File: config.mk
export PLATFORM = asap7
export DESIGN_NAME = apb_master_bridge_flat
export DESIGN_NICKNAME = d
export VERILOG_FILES = /design/src/rtl/apb_master_bridge_if.sv /design/src/rtl/apb_master_bridge.sv /design/src/flat_wrapper.sv
export SDC_FILE = /design/constraint.sdc
export NUM_CORES = 1
export LEC_CHECK = 0
export BUFFER_PORTS_ARGS = -buffer_cell BUFx2_ASAP7_75t_R
export CORE_MARGIN = 1.2
export CORE_UTILIZATION = 45
export CORNER = BC
export CTS_BUF_LIST = BUFx16f_ASAP7_75t_R
export DETAILED_ROUTE_END_ITERATION = 12
export PLACE_DENSITY = 0.84
export SLEW_MARGIN = 20
export SYNTH_ARGS = -nofsm -noshare
export SYNTH_HDL_FRONTEND = slang
export SYNTH_SLANG_ARGS = --single-unit
File: constraint.sdc
# times in ps, capacitances in fF
create_clock -name PCLK -period 526 [get_ports PCLK]
set_input_delay 52.6 -clock PCLK [delete_from_list [all_inputs] [get_ports PCLK]]
set_output_delay 52.6 -clock PCLK [all_outputs]
set_load 3 [all_outputs]
File: src/rtl/apb_master_bridge_if.sv
// Local request bus plus the four-slot APB bus driven by apb_master_bridge.
// master: bridge view; slave: the requester/peripheral side that drives requests and slave responses.
interface apb_master_bridge_if;
  logic        transfer;
  logic        write;
  logic [31:0] addr;
  logic [31:0] wdata;
  logic        ready;
  logic [31:0] rdata;
  logic [31:0] PADDR;
  logic        PWRITE;
  logic [31:0] PWDATA;
  logic        PENABLE;
  logic        PSEL0, PSEL1, PSEL2, PSEL3;
  logic [31:0] PRDATA0, PRDATA1, PRDATA2, PRDATA3;
  logic        PREADY0, PREADY1, PREADY2, PREADY3;

  modport master (
    input  transfer, write, addr, wdata,
    input  PRDATA0, PRDATA1, PRDATA2, PRDATA3,
    input  PREADY0, PREADY1, PREADY2, PREADY3,
    output ready, rdata, PADDR, PWRITE, PWDATA, PENABLE,
    output PSEL0, PSEL1, PSEL2, PSEL3
  );

  modport slave (
    output transfer, write, addr, wdata,
    output PRDATA0, PRDATA1, PRDATA2, PRDATA3,
    output PREADY0, PREADY1, PREADY2, PREADY3,
    input  ready, rdata, PADDR, PWRITE, PWDATA, PENABLE,
    input  PSEL0, PSEL1, PSEL2, PSEL3
  );
endinterface

File: src/rtl/apb_master_bridge.sv
// Single-master APB bridge: request pulse -> SETUP/ACCESS with 4-slot decode at 0x1000_0000.
// Optional APB_TIMEOUT_EN: force completion after 16 unanswered ACCESS cycles (rdata=DEADBEEF).
module apb_master_bridge (
  input  logic              PCLK,
  input  logic              PRESET,
  apb_master_bridge_if.master bus
);
  typedef enum logic [1:0] {IDLE, SETUP, ACCESS} state_t;

  state_t      state;
  logic [3:0]  psel_q;
  logic [1:0]  slot_q;
  logic        mapped_q;
  logic [31:0] paddr_q, pwdata_q;
  logic        pwrite_q, penable_q;

  logic        req_mapped;
  logic [3:0]  req_psel;
  logic        sel_ready;
  logic [31:0] sel_rdata;
  logic        timeout;
  logic        done;

  // Decode the incoming request so PSEL can be registered alongside PADDR.
  always_comb begin
    req_mapped = (bus.addr[31:16] == 16'h1000) && (bus.addr[15:14] == 2'b00);
    req_psel   = 4'b0000;
    if (req_mapped) req_psel[bus.addr[13:12]] = 1'b1;
  end

  // Unmapped accesses behave as a zero-wait slave returning 0.
  always_comb begin
    sel_ready = 1'b1;
    sel_rdata = 32'h0;
    if (mapped_q) begin
      unique case (slot_q)
        2'd0: begin sel_ready = bus.PREADY0; sel_rdata = bus.PRDATA0; end
        2'd1: begin sel_ready = bus.PREADY1; sel_rdata = bus.PRDATA1; end
        2'd2: begin sel_ready = bus.PREADY2; sel_rdata = bus.PRDATA2; end
        2'd3: begin sel_ready = bus.PREADY3; sel_rdata = bus.PRDATA3; end
      endcase
    end
  end

`ifdef APB_TIMEOUT_EN
  logic [3:0] tmo_cnt;

  always_ff @(posedge PCLK or negedge PRESET) begin
    if (!PRESET)                         tmo_cnt <= 4'h0;
    else if (state != ACCESS)            tmo_cnt <= 4'h0;
    else if (!sel_ready)                 tmo_cnt <= tmo_cnt + 4'h1;
  end

  assign timeout = (state == ACCESS) && !sel_ready && (tmo_cnt == 4'hF);
`else
  assign timeout = 1'b0;
`endif

  assign done      = (state == ACCESS) && (sel_ready || timeout);
  assign bus.ready = done;
  assign bus.rdata = (done && !pwrite_q) ? (timeout ? 32'hDEAD_BEEF : sel_rdata) : 32'h0;

  always_ff @(posedge PCLK or negedge PRESET) begin
    if (!PRESET) begin
      state     <= IDLE;
      psel_q    <= 4'b0000;
      slot_q    <= 2'd0;
      mapped_q  <= 1'b0;
      paddr_q   <= 32'h0;
      pwdata_q  <= 32'h0;
      pwrite_q  <= 1'b0;
      penable_q <= 1'b0;
    end else begin
      unique case (state)
        IDLE: begin
          if (bus.transfer) begin
            state    <= SETUP;
            psel_q   <= req_psel;
            slot_q   <= bus.addr[13:12];
            mapped_q <= req_mapped;
            paddr_q  <= bus.addr;
            pwdata_q <= bus.wdata;
            pwrite_q <= bus.write;
          end
        end
        SETUP: begin
          state     <= ACCESS;
          penable_q <= 1'b1;
        end
        ACCESS: begin
          if (done) begin
            penable_q <= 1'b0;
            if (bus.transfer) begin
              state    <= SETUP;
              psel_q   <= req_psel;
              slot_q   <= bus.addr[13:12];
              mapped_q <= req_mapped;
              paddr_q  <= bus.addr;
              pwdata_q <= bus.wdata;
              pwrite_q <= bus.write;
            end else begin
              state  <= IDLE;
              psel_q <= 4'b0000;
            end
          end
        end
        default: begin
          state     <= IDLE;
          psel_q    <= 4'b0000;
          penable_q <= 1'b0;
        end
      endcase
    end
  end

  assign bus.PADDR   = paddr_q;
  assign bus.PWRITE  = pwrite_q;
  assign bus.PWDATA  = pwdata_q;
  assign bus.PENABLE = penable_q;
  assign bus.PSEL0   = psel_q[0];
  assign bus.PSEL1   = psel_q[1];
  assign bus.PSEL2   = psel_q[2];
  assign bus.PSEL3   = psel_q[3];
endmodule

File: src/flat_wrapper.sv
// flat-port wrapper written by rule: the top's interface ports become plain ports
module apb_master_bridge_flat 
  (PCLK, PRESET, bus_transfer, bus_write, bus_addr, bus_wdata, bus_PRDATA0, bus_PRDATA1, bus_PRDATA2, bus_PRDATA3, bus_PREADY0, bus_PREADY1, bus_PREADY2, bus_PREADY3, bus_ready, bus_rdata, bus_PADDR, bus_PWRITE, bus_PWDATA, bus_PENABLE, bus_PSEL0, bus_PSEL1, bus_PSEL2, bus_PSEL3);
  apb_master_bridge_if bus_i ();
  input  logic PCLK;
  input  logic PRESET;
  input wire logic [$bits(bus_i.transfer)-1:0] bus_transfer;
  input wire logic [$bits(bus_i.write)-1:0] bus_write;
  input wire logic [$bits(bus_i.addr)-1:0] bus_addr;
  input wire logic [$bits(bus_i.wdata)-1:0] bus_wdata;
  input wire logic [$bits(bus_i.PRDATA0)-1:0] bus_PRDATA0;
  input wire logic [$bits(bus_i.PRDATA1)-1:0] bus_PRDATA1;
  input wire logic [$bits(bus_i.PRDATA2)-1:0] bus_PRDATA2;
  input wire logic [$bits(bus_i.PRDATA3)-1:0] bus_PRDATA3;
  input wire logic [$bits(bus_i.PREADY0)-1:0] bus_PREADY0;
  input wire logic [$bits(bus_i.PREADY1)-1:0] bus_PREADY1;
  input wire logic [$bits(bus_i.PREADY2)-1:0] bus_PREADY2;
  input wire logic [$bits(bus_i.PREADY3)-1:0] bus_PREADY3;
  output wire logic [$bits(bus_i.ready)-1:0] bus_ready;
  output wire logic [$bits(bus_i.rdata)-1:0] bus_rdata;
  output wire logic [$bits(bus_i.PADDR)-1:0] bus_PADDR;
  output wire logic [$bits(bus_i.PWRITE)-1:0] bus_PWRITE;
  output wire logic [$bits(bus_i.PWDATA)-1:0] bus_PWDATA;
  output wire logic [$bits(bus_i.PENABLE)-1:0] bus_PENABLE;
  output wire logic [$bits(bus_i.PSEL0)-1:0] bus_PSEL0;
  output wire logic [$bits(bus_i.PSEL1)-1:0] bus_PSEL1;
  output wire logic [$bits(bus_i.PSEL2)-1:0] bus_PSEL2;
  output wire logic [$bits(bus_i.PSEL3)-1:0] bus_PSEL3;
  assign bus_i.transfer = bus_transfer;
  assign bus_i.write = bus_write;
  assign bus_i.addr = bus_addr;
  assign bus_i.wdata = bus_wdata;
  assign bus_i.PRDATA0 = bus_PRDATA0;
  assign bus_i.PRDATA1 = bus_PRDATA1;
  assign bus_i.PRDATA2 = bus_PRDATA2;
  assign bus_i.PRDATA3 = bus_PRDATA3;
  assign bus_i.PREADY0 = bus_PREADY0;
  assign bus_i.PREADY1 = bus_PREADY1;
  assign bus_i.PREADY2 = bus_PREADY2;
  assign bus_i.PREADY3 = bus_PREADY3;
  assign bus_ready = bus_i.ready;
  assign bus_rdata = bus_i.rdata;
  assign bus_PADDR = bus_i.PADDR;
  assign bus_PWRITE = bus_i.PWRITE;
  assign bus_PWDATA = bus_i.PWDATA;
  assign bus_PENABLE = bus_i.PENABLE;
  assign bus_PSEL0 = bus_i.PSEL0;
  assign bus_PSEL1 = bus_i.PSEL1;
  assign bus_PSEL2 = bus_i.PSEL2;
  assign bus_PSEL3 = bus_i.PSEL3;
  apb_master_bridge u_core (.PCLK(PCLK), .PRESET(PRESET), .bus(bus_i));
endmodule
* After elaboration in Yosys (flattened, before gate mapping)
Index checks and enable logic that the tools add are counted.
Widths: inputs -> output; s select.
** Storage, ports and cells
- ROM bits :: 0
- Memories kept :: 0
- RAM bits :: 0
- Bits in latches :: 0
- Output and inout port bits :: 103
- Flip-flop bits (word level) :: 75
- Bits of input ports :: 200
- Word-level logic and storage cells :: 66
** Cells by class
- Shift-type cells :: 0
- Magnitude comparators :: 2
- Reductions and logical operators :: 13
- $add $sub $neg :: 0
- Div/mod/pow operators :: 0
- Bitwise operators :: 2
- Multiply operators :: 0
- Mux-type cells :: 33
- Eq/ne operators :: 8
** Operators by type and width (number)
- $mux 32 :: 6
- $pmux 32 s2 :: 2
- $pmux 32 s4 :: 1
- $eq 16x13->1 const B :: 1
- $mux 4 :: 4
- $pmux 4 s3 :: 1
- $mux 1 :: 8
- $mux 2 :: 4
- $eq 2x2->1 const B :: 3
- $logic_not 2->1 :: 3
- $pmux 2 s3 :: 1
- $reduce_and 2->1 :: 3
- $eq 2x1->1 const B :: 2
- $logic_and 1x1->1 :: 4
- $pmux 1 s2 :: 2
- $pmux 1 s4 :: 1
- $pmux 2 s2 :: 1
- $lt 2x3->1 const B :: 1
- $pmux 1 s3 :: 1
- $reduce_and 3->1 :: 1
- $demux 1 s2 :: 1
- $ge 2x1->1 const B :: 1
- $ne 2x1->1 const B :: 1
- $ne 2x2->1 const B :: 1
- other kinds (3) :: 4

* Longest topological paths before layout
Gate-level depths: netlist of the first run.
- Depth after elaboration :: 8
- Gate-level depth with buffers :: 8
- Gate-level depth less buffers :: 5

* Least setup slack after synthesis of the first run
OpenSTA, ideal clock, no wires.
- Path kind :: reg-to-output
- Start point :: reg u_core.bus.PADDR[12] (netlist name)
- End point :: out bus_rdata[10]
- Cell stages (with the launch flop) :: 7
- Path buffers :: 1
- Setup slack :: 279.4 ps
- Data arrival time :: 194.0 ps
- Data required time :: 473.4 ps
- Cell sequence :: DFFASRHQNx1 -> INVx2 -> OA211x2 -> OAI21x1 -> AND5x1 -> BUFx2 -> OA211x2
** RTL lines
- end: declaration :: line flat_wrapper.sv:20 : output wire logic [$bits(bus_i.rdata)-1:0] bus_rdata;

==> results by stage, run 1 <==
Global routing:
- The M2 usage is 0.2482.
- The residual overflow from global routing is 0.
- The via count of the first global-routing pass is 5989.
- For this run, global-route usage on M3 was measured as 0.1798.
- The global-route M4 utilization is 0.06848.
- Entering global routing, the biggest net connects 74 pins.
- Across every metal layer, demand over resource in global routing totals 0.1089.
- The global routing's busiest layer is M2.
- The first global-routing pass estimated 3.018 mm of wire.

Run:
- The count of maximum capacitance violations is 0.

Synthesis:
- Sorting the synthesized cells by area gives the leading types as DFFASRHQNx1_ASAP7_75t_R 40%, OA21x2_ASAP7_75t_R 11%, AO21x1_ASAP7_75t_R 8.5%, OR3x1_ASAP7_75t_R 8.5%, AND2x2_ASAP7_75t_R 8.3%.
- The combinational family with the most area after synthesis is compound AO/OA/AOI/OAI gates.
- The xor and xnor area share after synthesis is 0.
- Summing every instance area after synthesis gives 68.72 µm².
- Of the total synthesized cell area, the portion taken by full adders, half adders and majority gates is 0.
- The share of synthesized cell area in and, or, nand and nor gates is 0.2351.
- The share of synthesized area in the top cell type comes to 0.4027.
- The distinct cell type count after synthesis is 24.
- The share of the Yosys chip area taken by registers is 0.4027.
- The synthesized-area fraction occupied by ao, oa, aoi and oai cells is 0.2582.
- For this run, the number of Yosys warnings is 1.
- The mean cell area of the mapped netlist is 0.1231 µm².
- After technology mapping, the gate count stands at 558.
- Summed over all instances, the cell type with the most area after synthesis is DFFASRHQNx1_ASAP7_75t_R.
- After synthesis the netlist holds a flip-flop and latch count of 73.

Clocking:
- Gates resized during post-CTS repair numbered 0.
- The root buffer cell chosen for the clock tree is BUFx16f_ASAP7_75t_R.
- The number of hold buffers added after cts is 0.
- The number of buffers between clock root and the deepest sink is 2.
- At the later pin of the worst-skew pair, clock insertion delay measures 36 ps.
- In this run, CTS created clock tree buffers numbering 9.
- The TritonCTS clock tree is built.
- The total setup buffers inserted after CTS is 0.
- The count of clock tree sinks is 73.
- The H-tree was split into 3 levels.
- After clock tree synthesis, the clock-pin slew on the worst setup and hold paths is 9 ps.

STA:
- The actual slew at the worst max-slew pin is 230.1 ps.
- The clock tree skew after final layout is 2.406 ps.
- The maximum frequency from static timing analysis is 2.733 GHz.
- Setup repair after global routing left no endpoint under its margin.
- The final hold violation count is 0.
- The final number of max-transition violations is 0.
- The part of the cycle the worst path needs is 0.6956.
- In this run the tightest slew margin relative to its limit is 0.2808.
- The worst path needs 365.9 ps of the cycle, external delays included.
- Setup violations remaining at the end of the flow were counted as 0.
- The minimum hold slack is 28.74 ps.
- The total negative slack for setup checks is 0 ps.
- The minimum setup slack in the final design is 160.1 ps.

Layout:
- The count of inserted antenna diode cells is 0.
- The cell area after layout is 97.37 µm².
- The number of nets in the finished design is 1105.
- In the final layout, the share of cells above drive strength 1 is 0.5857.
- From synthesis to final layout, the design area changed by 41.69%.
- The end-of-flow core utilization is 0.6509.
- The final standard cell count with taps included and fillers excluded is 1000.

Power:
- The worst-case IR drop observed on VDD is 2.991 mV.
- The completed layout was analyzed and its total power is 0.8934 mW.
- The proportion of power drawn by combinational gates is 0.420.
- The power density over cell area is 9176 nW/µm².
- Of the total power, the clock network draws 0.291.
- Of the total power, registers draw 0.290.
- The leakage power total is 56.83 nW.
- The net switching power is 0.2970 mW.
- The internal portion of the total power is 0.5964 mW.
- The switching portion of total power is 0.3324.

Hold path:
- The path class of the lowest-slack min-delay path is input pin to async pin.

Placed design:
- The number of port buffers is 302.
- The post-placement setup slack is 206.4 ps.
- The wire-length estimate of the detail-placed layout is 1.584 mm.
- Once placement finished, the instance area stood at 93.36 µm².
- The routability congestion estimate from global placement is 0.6256.
- The number of placed instances, taps included, is 982.

Drt:
- For this run, design rule violations remaining after detail routing come to 0.
- The M2 wire length is 713 µm.
- The final wirelength is 2.034 mm.
- Summing over every cut layer, the via total after detailed routing is 6566.
- The initial DRC count is 256.
- Wire segments on M4 add up to 397 µm in the final route.
- Before antenna repair, the detailed router went through 4 iterations.
- After detailed routing, the average wire length per cell comes to 2.034 µm.
- Using the TritonRoute via totals, the vias-per-cell ratio works out to 6.566.
- Once detail routing completed, the nets flagged for antenna violations numbered 0.
- The routed design uses 787 µm of M3 wire.

Floorplan:
- The die boundary width is 14.76 µm.
- The area of the core is 149.6 µm².
- The die height is 14.76 µm.
- The initialized floorplan defines 45 standard-cell rows.
- The die area is 217.8 µm².
- The initial core utilization is 0.4594.
- The number of primary I/O pins is 303.

Critical path:
- The largest driver fanout on the critical path is 35.
- The startpoint type of the worst setup path is a flop.
- Data on the critical path is required at its endpoint by 473 ps.
- The critical path is of the flop to output pin type.
- STA classifies the critical path endpoint as an output pin.
- STA puts the critical path data arrival time at 313 ps.

Run status:
- The flow ran to the end, and the final reports show no timing, DRC or antenna violations.
state kept, by name (all words and copies together) (netlist names):
register,count
u_core.psel_q,4
u_core.bus.PADDR,32
u_core.mapped_q,1
u_core.bus.PWDATA,32
u_core.state,2
u_core.bus.PENABLE,1
u_core.bus.PWRITE,1
metal layers:
layer	share of wire	vias up
M1	-	2475
M4	0.20	123
M6	0	0
M3	0.39	575
M7	0	-
M5	0.067	0
M2	0.35	3393
cell usage in the layout, fill, tap and decap left out, drive strengths merged:
master / Yosys / routed
OA21: 73 / 73
TIEHI: 1 / 73
AND3: 2 / 2
OAI21: 1 / 1
AND4: 1 / 1
INV: 78 / 85
NOR2: 3 / 3
OR4: 5 / 5
OA211: 34 / 34
AO21: 67 / 67
AND2: 65 / 65
AND5: 2 / 2
OR5: 1 / 1
OR2: 33 / 33
AOI21: 3 / 3
BUF: 46 / 319
NAND2: 3 / 3
OR3: 67 / 67
DFFASRHQN: 73 / 73
worst paths after layout:
kind                                                     end  cells past startpoint                             start  slack (ps)
setup / recovery                               bus_rdata[28]                      6  u_core.bus.PADDR[12]$_DFFE_PN0P_         160
hold / removal               u_core.bus.PADDR[7]$_DFFE_PN0P_                      1                            PRESET          29
setup reg to reg           u_core.bus.PWDATA[20]$_DFFE_PN0P_                      6  u_core.bus.PADDR[12]$_DFFE_PN0P_         214
hold reg to reg               u_core.bus.PENABLE$_DFFE_PN0P_                      1    u_core.bus.PENABLE$_DFFE_PN0P_          39
max in group asynchronous   u_core.bus.PADDR[29]$_DFFE_PN0P_                      2                            PRESET         426
min in group PCLK               u_core.psel_q[0]$_DFFE_PN0P_                      3                      bus_addr[13]          39
cell type report:
class | count | area, µm²
tie | 73 | 3.193
clock buffer | 9 | 2.887
fill | 866 | 52.23
inverter | 78 | 3.426
multi-input combinational | 360 | 33.90
tap | 90 | 2.624
sequential | 73 | 27.67
clock inverter | 7 | 0.5686
timing repair buffer | 310 | 23.09
cells in the mapped netlist:
cell,n
INVx1_ASAP7_75t_R,77
DFFASRHQNx1_ASAP7_75t_R,73
OA21x2_ASAP7_75t_R,73
AO21x1_ASAP7_75t_R,67
OR3x1_ASAP7_75t_R,67
AND2x2_ASAP7_75t_R,65
BUFx2_ASAP7_75t_R,40
OA211x2_ASAP7_75t_R,34
OR2x2_ASAP7_75t_R,33
OR4x1_ASAP7_75t_R,5
AOI21x1_ASAP7_75t_R,3
BUFx6f_ASAP7_75t_R,3
NAND2x1_ASAP7_75t_R,3
AND3x1_ASAP7_75t_R,2
AND5x1_ASAP7_75t_R,2
BUFx4f_ASAP7_75t_R,2
NOR2x1_ASAP7_75t_R,2
AND4x1_ASAP7_75t_R,1
BUFx3_ASAP7_75t_R,1
INVx2_ASAP7_75t_R,1
NOR2x2_ASAP7_75t_R,1
OAI21x1_ASAP7_75t_R,1
OR5x1_ASAP7_75t_R,1
TIEHIx1_ASAP7_75t_R,1
worst max-delay path: stages (launching register included):
cell                     delay (ps)
DFFASRHQNx1_ASAP7_75t_R          44
INVx2_ASAP7_75t_R                32
OA211x2_ASAP7_75t_R              50
OAI21x1_ASAP7_75t_R              14
AND5x1_ASAP7_75t_R               79
OA211x2_ASAP7_75t_R              28
BUFx2_ASAP7_75t_R                17
power groups by stage:
| stage | Sequential [mW] | Clock [mW] | Combinational, mW |
|---|---|---|---|
| floorplan | 0.260 | 0 | 0.275 |
| finish | 0.259 | 0.260 | 0.375 |
| CTS | 0.260 | 0.261 | 0.373 |
| detailed placement | 0.263 | 0 | 0.372 |
| global placement | 0.262 | 0 | 0.371 |
| global route | 0.261 | 0.268 | 0.391 |
cell families after synthesis:
family | Yosys count
compound gates | 178
simple gates | 182
other cells | 1
flops | 73
buf+inv | 124
Note: power is estimated with default switching activity, not from simulation.
==> run 2: changes to the inputs <==
==> constraint.sdc (replaced) <==
# times in ps, capacitances in fF
create_clock -name PCLK -period 380 [get_ports PCLK]
set_input_delay 38 -clock PCLK [delete_from_list [all_inputs] [get_ports PCLK]]
set_output_delay 38 -clock PCLK [all_outputs]
set_load 3 [all_outputs]
==> run 2 against run 1 <==
Design area up 0.63%. Combinational power up 38%. Die area unchanged. First-iteration DRC count up 25%. Sequential power up 39%. Critical path depth down 1. Routed wire length up 0.39%. Count of clock-buffer cells in the layout unchanged.
==> results by stage, run 2 (synthesis results as in run 1) <==
Layout:
- The final standard cell count with taps included and fillers excluded was 1003 (+0.30%).
- The area taken by multi-input logic gates is 33.90 µm² (unchanged).
- The total area of sequential cells was 27.67 µm² (unchanged).
- The library cells used most frequently in the layout, excluding fill and tap cells, are 302 x BUFx2_ASAP7_75t_R, 78 x INVx1_ASAP7_75t_R, 73 x OA21x2_ASAP7_75t_R, 73 x DFFASRHQNx1_ASAP7_75t_R, 73 x TIEHIx1_ASAP7_75t_R.
- The count of inserted antenna diode cells is 0 (unchanged).
- The cell area after layout is 97.98 µm² (+0.63%).
- The number of nets in the finished design is 1108 (+0.27%).
- The fraction of layout cells with a size suffix above 1 is 0.5860 (about the same).
- The most common cell after layout, fill and taps aside is BUFx2_ASAP7_75t_R.
- The number of fill cells was 850 (-1.8%).
- The end-of-flow core utilization came to 0.6550 (+0.004094).
- The area added between synthesis and finish is 42.58%.

Power:
- The peak supply drop is 5.037 mV (+68%).
- The power density over cell area came to 12650 nW/µm² (+38%).
- The leakage power total is 57.19 nW (+0.63%).
- The post-layout total power came to 1.240 mW (+39%).

Clocking:
- The count of clock tree sinks came to 73 (unchanged).
- The number of hold buffers added after cts came to 0 (unchanged).
- The post-CTS resize count came to 0 (unchanged).
- The CTS root buffer is BUFx16f_ASAP7_75t_R.
- The insertion delay to the later sink of the worst-skew pair is 36 ps (about the same).
- The clock buffer count from CTS is 9 (unchanged).
- The number of buffers between clock root and the deepest sink is 2 (unchanged).
- The TritonCTS clock tree is built.
- The total setup buffers inserted after CTS is 0 (unchanged).
- The H-tree level count is 3 (unchanged).
- The clock edge transition at the registers on the reported setup and hold paths came to 10 ps (about the same).

Critical path:
- STA classifies the critical path startpoint as a flop.
- Walking the worst path, the cells encountered are OA211x2 > OAI21x1 > AND5x1 > OA211x2 > BUFx2.
- The largest individual stage delay along the critical path comes from the cell AND5x1_ASAP7_75t_R.
- The most numerous cell type found on the critical path is OA211x2_ASAP7_75t_R.
- The largest driver fanout on the critical path is 32 (-8.6%).
- The largest stage delay on the critical path is 78 ps (about the same).
- The required time at the worst-slack endpoint is 342 ps (-131 ps).
- The critical path is of the flop to output pin type.
- The worst reg2reg path depth is 5 (-1).
- The arrival time of the worst setup path came to 289 ps (-24 ps).
- The worst setup path is captured at an output pin.

Global routing:
- The pin count of the biggest net entering global routing came to 74 (unchanged).
- The residual overflow from global routing came to 0 (unchanged).
- The via count of the first global-routing pass is 5973 (-0.27%).
- The global routing usage summed across all routing layers is 0.1093 (+0.0003923).
- The first-pass GRT wire length is 3.015 mm (about the same).

Drt:
- The post-detailed-route DRC marker count was 0 (unchanged).
- The final wirelength was 2.042 mm (+0.39%).
- The initial DRC count was 319 (+25%).
- The total via count after detailed routing was 6552 (-0.21%).
- The M2 wire length is 687 µm (-3.6%).
- The count of antenna-violating nets left after detailed routing is 0 (unchanged).
- The average vias per placed instance was 6.532 (-0.51%).
- The average detailed-routed wire length per instance is 2.036 µm (about the same).
- The detailed-routed wire length on M4 is 433 µm (+9.1%).
- The wire length on M3 is 793 µm (+0.76%).
- The number of detailed-route iterations in the first pass came to 4 (unchanged).

Placed design:
- The post-placement setup slack is 91.82 ps (-114.6 ps).
- The cell area after placement is 93.68 µm² (+0.34%).
- The number of port buffers is 302 (unchanged).
- The HPWL reported at the end of detailed placement is 1.606 mm (+1.4%).
- The number of placed instances with taps included was 985 (+0.31%).
- The routability congestion estimate from global placement is 0.6259 (about the same).

Run:
- The count of maximum capacitance violations came to 0 (unchanged).

Floorplan:
- The initial core utilization is 0.4594 (unchanged).
- The number of primary I/O pins is 303 (unchanged).
- The die boundary width is 14.76 µm (unchanged).
- The die height was 14.76 µm (unchanged).
- The die area is 217.8 µm² (unchanged).
- The number of cell rows is 45 (unchanged).
- The area of the core came to 149.6 µm² (unchanged).

STA:
- Setup repair after global routing left no endpoint under its margin.
- The maximum frequency from static timing analysis is 3.059 GHz.
- The total negative slack for setup checks is 0 ps (unchanged).
- The final hold violation count is 0 (unchanged).
- The worst path in the final design needs a cycle of 326.9 ps, including I/O delays and setup.
- The final number of max-transition violations is 0 (unchanged).
- The minimum hold slack is 4.812 ps (-23.93 ps).
- The remaining max-slew budget at the tightest pin is 0.4161 (+0.1353).
- The clock tree skew after final layout is 2.094 ps (-0.3122 ps).
- The actual slew at the worst max-slew pin is 186.8 ps (-43.29 ps).
- The final count of negative-setup-slack endpoints came to 0 (unchanged).
- The minimum setup slack in the final design is 53.05 ps (-107.1 ps).
- The part of the cycle the worst path needs is 0.8604.

Run status:
- The flow ran to the end, and the final reports show no timing, DRC or antenna violations.

Hold path:
- In this run the worst hold path is classified as input pin to async pin.
## run 2: worst paths after layout
path                                                   from                                 to  slack [ps]
hold / removal                                       PRESET    u_core.bus.PADDR[8]$_DFFE_PN0P_           5
setup reg to reg           u_core.bus.PADDR[12]$_DFFE_PN0P_  u_core.bus.PWDATA[12]$_DFFE_PN0P_         109
min in group PCLK                              bus_addr[13]       u_core.psel_q[0]$_DFFE_PN0P_          23
max in group asynchronous                            PRESET   u_core.bus.PADDR[12]$_DFFE_PN0P_         302
setup / recovery           u_core.bus.PADDR[12]$_DFFE_PN0P_                       bus_rdata[4]          53
hold reg to reg              u_core.bus.PENABLE$_DFFE_PN0P_     u_core.bus.PENABLE$_DFFE_PN0P_          40
## run 2: layout make-up
cell class,count,share of cell area
Inverter,78,0.03497
Multi-Input combinational cell,360,0.3460
Clock buffer,9,0.02946
Sequential cell,73,0.2824
Tap cell,90,0.02679
Tie cell,73,0.03259
Timing Repair Buffer,313,0.2399
Clock inverter,7,0.007887
## run 2: power by group
group | leakage [nW] | internal, mW | total, mW | switching (mW)
Sequential | 8.87 | 0.336 | 0.360 | 0.0243
Combinational | 45.0 | 0.265 | 0.518 | 0.253
Clock | 3.34 | 0.225 | 0.362 | 0.137
## run 2: metal layers
layer / global-route usage / part of all wire
M7: 0 / 0
M6: 0 / 0.00049
M5: 0.04395 / 0.062
M4: 0.07420 / 0.21
M3: 0.1819 / 0.39
M2: 0.2441 / 0.34
## run 2: critical path, delay by kind of cell, from the launching register on
family | cells | cell delay, ps
AO/OA/AOI/OAI | 3 | 87
buffers and inverters | 1 | 17
flip-flops | 1 | 65
AND/OR/NAND/NOR | 1 | 78
==> run 3: changes to the inputs <==
--- a/config.mk
+++ b/config.mk
@@ -11,6 +11,8 @@
 export CORNER = BC
 export CTS_BUF_LIST = BUFx16f_ASAP7_75t_R
 export DETAILED_ROUTE_END_ITERATION = 12
+export GPL_ROUTABILITY_DRIVEN = 0
+export GPL_TIMING_DRIVEN = 0
 export PLACE_DENSITY = 0.84
 export SLEW_MARGIN = 20
 export SYNTH_ARGS = -nofsm -noshare
==> run 3 against run 2 <==
Register-to-register slack improved by 42 ps. Power increased by 0.48%. Via count increased by 1.9%. Clock skew increased by 1.2 ps. Non-clock buffer count increased by 35. First-iteration DRC count decreased by 38%. Clock power decreased by 4%. Design area increased by 1.9%. Count of clock-buffer cells in the layout unchanged. Setup slack improved by 21 ps. Sequential share of layout area decreased by 0.53 points. Flip-flop and latch count unchanged. Critical endpoint is now bus_rdata[29]. Largest cell class unchanged.
==> results by stage, run 3 (synthesis results as in run 1) <==
Layout:
- The area added between synthesis and finish is 45.30%.
- The number of nets in the finished design is 1143 (+3.2%).
- Leaving out fill and tap cells, the most frequent cell in the layout is BUFx2_ASAP7_75t_R.
- The final standard cell count with taps included and fillers excluded is 1038 (+3.5%).
- The total area of sequential cells came to 27.67 µm² (unchanged).
- The cell area after layout came to 99.84 µm² (+1.9%).
- The fraction of layout cells with a size suffix above 1 is 0.6013 (+0.01529).
- The area taken by multi-input logic gates came to 33.90 µm² (unchanged).
- In the layout the commonest cells are 342 x BUFx2_ASAP7_75t_R, 78 x INVx1_ASAP7_75t_R, 73 x OA21x2_ASAP7_75t_R, 73 x DFFASRHQNx1_ASAP7_75t_R, 73 x TIEHIx1_ASAP7_75t_R.
- The count of inserted antenna diode cells is 0 (unchanged).
- The number of fill cells came to 874 (+2.8%).

Critical path:
- The largest driver fanout on the critical path is 10 (-69%).
- The number of buffer and inverter stages on the critical path came to 3 (+2).
- The worst setup slack for register-to-register paths is 150 ps (+42 ps).
- The startpoint type of the worst setup path is a flop.
- The largest stage delay on the critical path was 56 ps (-23 ps).
- The origin of the critical flop-to-flop path is u_core.bus.PADDR[12]$_DFFE_PN0P_.
- The largest delay contributor family on the critical path is compound AO/OA/AOI/OAI gates.
- The number of cells on the critical path is 7 (+2).
- Tracing the worst setup path back leads to its startpoint at u_core.bus.PADDR[12]$_DFFE_PN0P_.
- In this run the worst setup path terminates at bus_rdata[29].
- The required time at the worst-slack endpoint came to 342 ps (about the same).
- The endpoint of the most critical register-to-register path is u_core.bus.PADDR[16]$_DFFE_PN0P_.
- Among all stages on the critical path, the largest delay is contributed by DFFASRHQNx1_ASAP7_75t_R.
- Traced cell by cell, the critical path runs through INVx2 > OA211x2 > OAI21x1 > AND5x1 > BUFx2 > OA211x2 > BUFx2.
- The worst reg2reg path depth came to 8 (+3).
- The critical path in this run is classified as flop to output pin.
- The worst setup path is captured at an output pin.
- The arrival time of the worst setup path came to 268 ps (-21 ps).

Hold path:
- The path class of the lowest-slack min-delay path is input pin to flop.
- The start point of the worst hold path is bus_addr[13].

Power:
- The power density over cell area came to 12480 nW/µm² (-1.4%).
- The leakage power total is 58.48 nW (+2.3%).
- The peak supply drop is 3.997 mV (-21%).
- The post-layout total power was 1.246 mW (+0.48%).

STA:
- The final hold violation count was 0 (unchanged).
- The final period demand of the worst path was 306.2 ps (-20.79 ps).
- Setup repair after global routing left no endpoint under its margin.
- The part of the cycle the worst path needs is 0.8057 (-0.05470).
- The final count of negative-setup-slack endpoints was 0 (unchanged).
- The total negative slack for setup checks is 0 ps (unchanged).
- The final number of max-transition violations was 0 (unchanged).
- The remaining max-slew budget at the tightest pin is 0.2445 (-0.1716).
- The maximum frequency from static timing analysis was 3.266 GHz (+6.8%).
- The minimum hold slack was 24.43 ps (+19.62 ps).
- The clock tree skew after final layout is 3.290 ps (+1.196 ps).
- The actual slew at the worst max-slew pin is 241.8 ps (+54.92 ps).

Drt:
- The average vias per placed instance was 6.434 (-1.5%).
- The initial DRC count is 198 (-38%).
- The number of detailed-route iterations in the first pass is 4 (unchanged).
- The total via count after detailed routing is 6679 (+1.9%).
- The count of antenna-violating nets left after detailed routing is 0 (unchanged).
- The final wirelength is 2.147 mm (+5.1%).
- The average detailed-routed wire length per instance was 2.068 µm (+1.6%).
- The post-detailed-route DRC marker count is 0 (unchanged).

Placed design:
- The HPWL reported at the end of detailed placement is 1.779 mm (+11%).
- The cell area after placement is 96.51 µm² (+3.0%).
- The number of port buffers came to 302 (unchanged).
- The number of placed instances with taps included is 1022 (+3.8%).

Clocking:
- The count of clock tree sinks is 73 (unchanged).
- The clock buffer count from CTS is 9 (unchanged).
- The insertion delay to the later sink of the worst-skew pair was 37 ps (about the same).
- The CTS root buffer is BUFx16f_ASAP7_75t_R.
- TritonCTS built the clock tree.
- The number of hold buffers added after cts is 0 (unchanged).
- The total setup buffers inserted after CTS was 0 (unchanged).
- The clock edge transition at the registers on the reported setup and hold paths is 8 ps (about the same).
- The number of buffers between clock root and the deepest sink came to 2 (unchanged).
- The post-CTS resize count is 0 (unchanged).
- The H-tree level count came to 3 (unchanged).

Floorplan:
- The die boundary width is 14.76 µm (unchanged).
- The die area came to 217.8 µm² (unchanged).
- The number of primary I/O pins is 303 (unchanged).
- The initial core utilization is 0.4594 (unchanged).
- The number of cell rows is 45 (unchanged).
- The die height is 14.76 µm (unchanged).
- The area of the core is 149.6 µm² (unchanged).

Global routing:
- The residual overflow from global routing is 0 (unchanged).
- The via count of the first global-routing pass is 6197 (+3.8%).
- The global routing usage summed across all routing layers is 0.1152 (+0.005951).
- The pin count of the biggest net entering global routing was 74 (unchanged).
- The first-pass GRT wire length was 3.145 mm (+4.3%).

Run status:
- The flow ran to the end, and the final reports show no timing, DRC or antenna violations.

Run:
- The count of maximum capacitance violations was 0 (unchanged).
## run 3: cell types whose count changed in the layout (fill, tap and decap cells not counted)
cell and delta:
BUFx4f_ASAP7_75t_R +2, INVx4_ASAP7_75t_R -2, BUFx16f_ASAP7_75t_R -2, BUFx3_ASAP7_75t_R -7, BUFx2_ASAP7_75t_R +40, CKINVDCx5p33_ASAP7_75t_R -1
INVx2_ASAP7_75t_R +3, BUFx6f_ASAP7_75t_R +2
## run 3: how the worst min path moves through the flow
stage                                      end  cells after the start
2_1_floorplan  u_core.bus.PADDR[0]$_DFFE_PN0P_                      0
3_3_place_gp    u_core.bus.PENABLE$_DFFE_PN0P_                      1
3_5_place_dp    u_core.bus.PENABLE$_DFFE_PN0P_                      1
4_1_cts           u_core.psel_q[0]$_DFFE_PN0P_                      3
5_1_grt           u_core.psel_q[0]$_DFFE_PN0P_                      3
6_report          u_core.psel_q[0]$_DFFE_PN0P_                      3
## run 3: worst reg2reg max path: cells and delay by family (launching register included)
family / cells / stage delay [ps]
compound gates: 3 / 75
buf+inv: 4 / 73
flops: 1 / 56
simple gates: 1 / 12
## run 3: through the flow
step           setup WS (ps)    util
2_1_floorplan          148.0       -
3_3_place_gp           108.8  0.6451
3_5_place_dp           109.7  0.6451
4_1_cts                69.90  0.6674
5_1_grt                61.26  0.6674
6_report               73.84  0.6674
## run 3: layer usage
layer	routed length, µm	GRT usage	vias to the layer above
M7	0	0	-
M6	0	0	0
M5	128	0.04588	0
M4	461	0.07992	119
M3	881	0.2081	619
M2	676	0.2369	3390
M1	-	-	2551
## run 3: area by class of cell
type / count / area share
multi-input combinational: 360 / 0.3395
sequential: 73 / 0.2772
timing repair buffer: 302 / 0.2205
buffer: 46 / 0.03680
inverter: 78 / 0.03432
tie: 73 / 0.03198
clock buffer: 9 / 0.02891
tap: 90 / 0.02629
clock inverter: 7 / 0.004527
## run 3: where the power goes
part	total [mW]	leakage, nW	internal [mW]	switching, mW
clock	0.349	3.21	0.221	0.128
sequential	0.359	8.87	0.337	0.0217
combinational	0.537	46.4	0.274	0.263
total	1.25	58.5	0.833	0.412
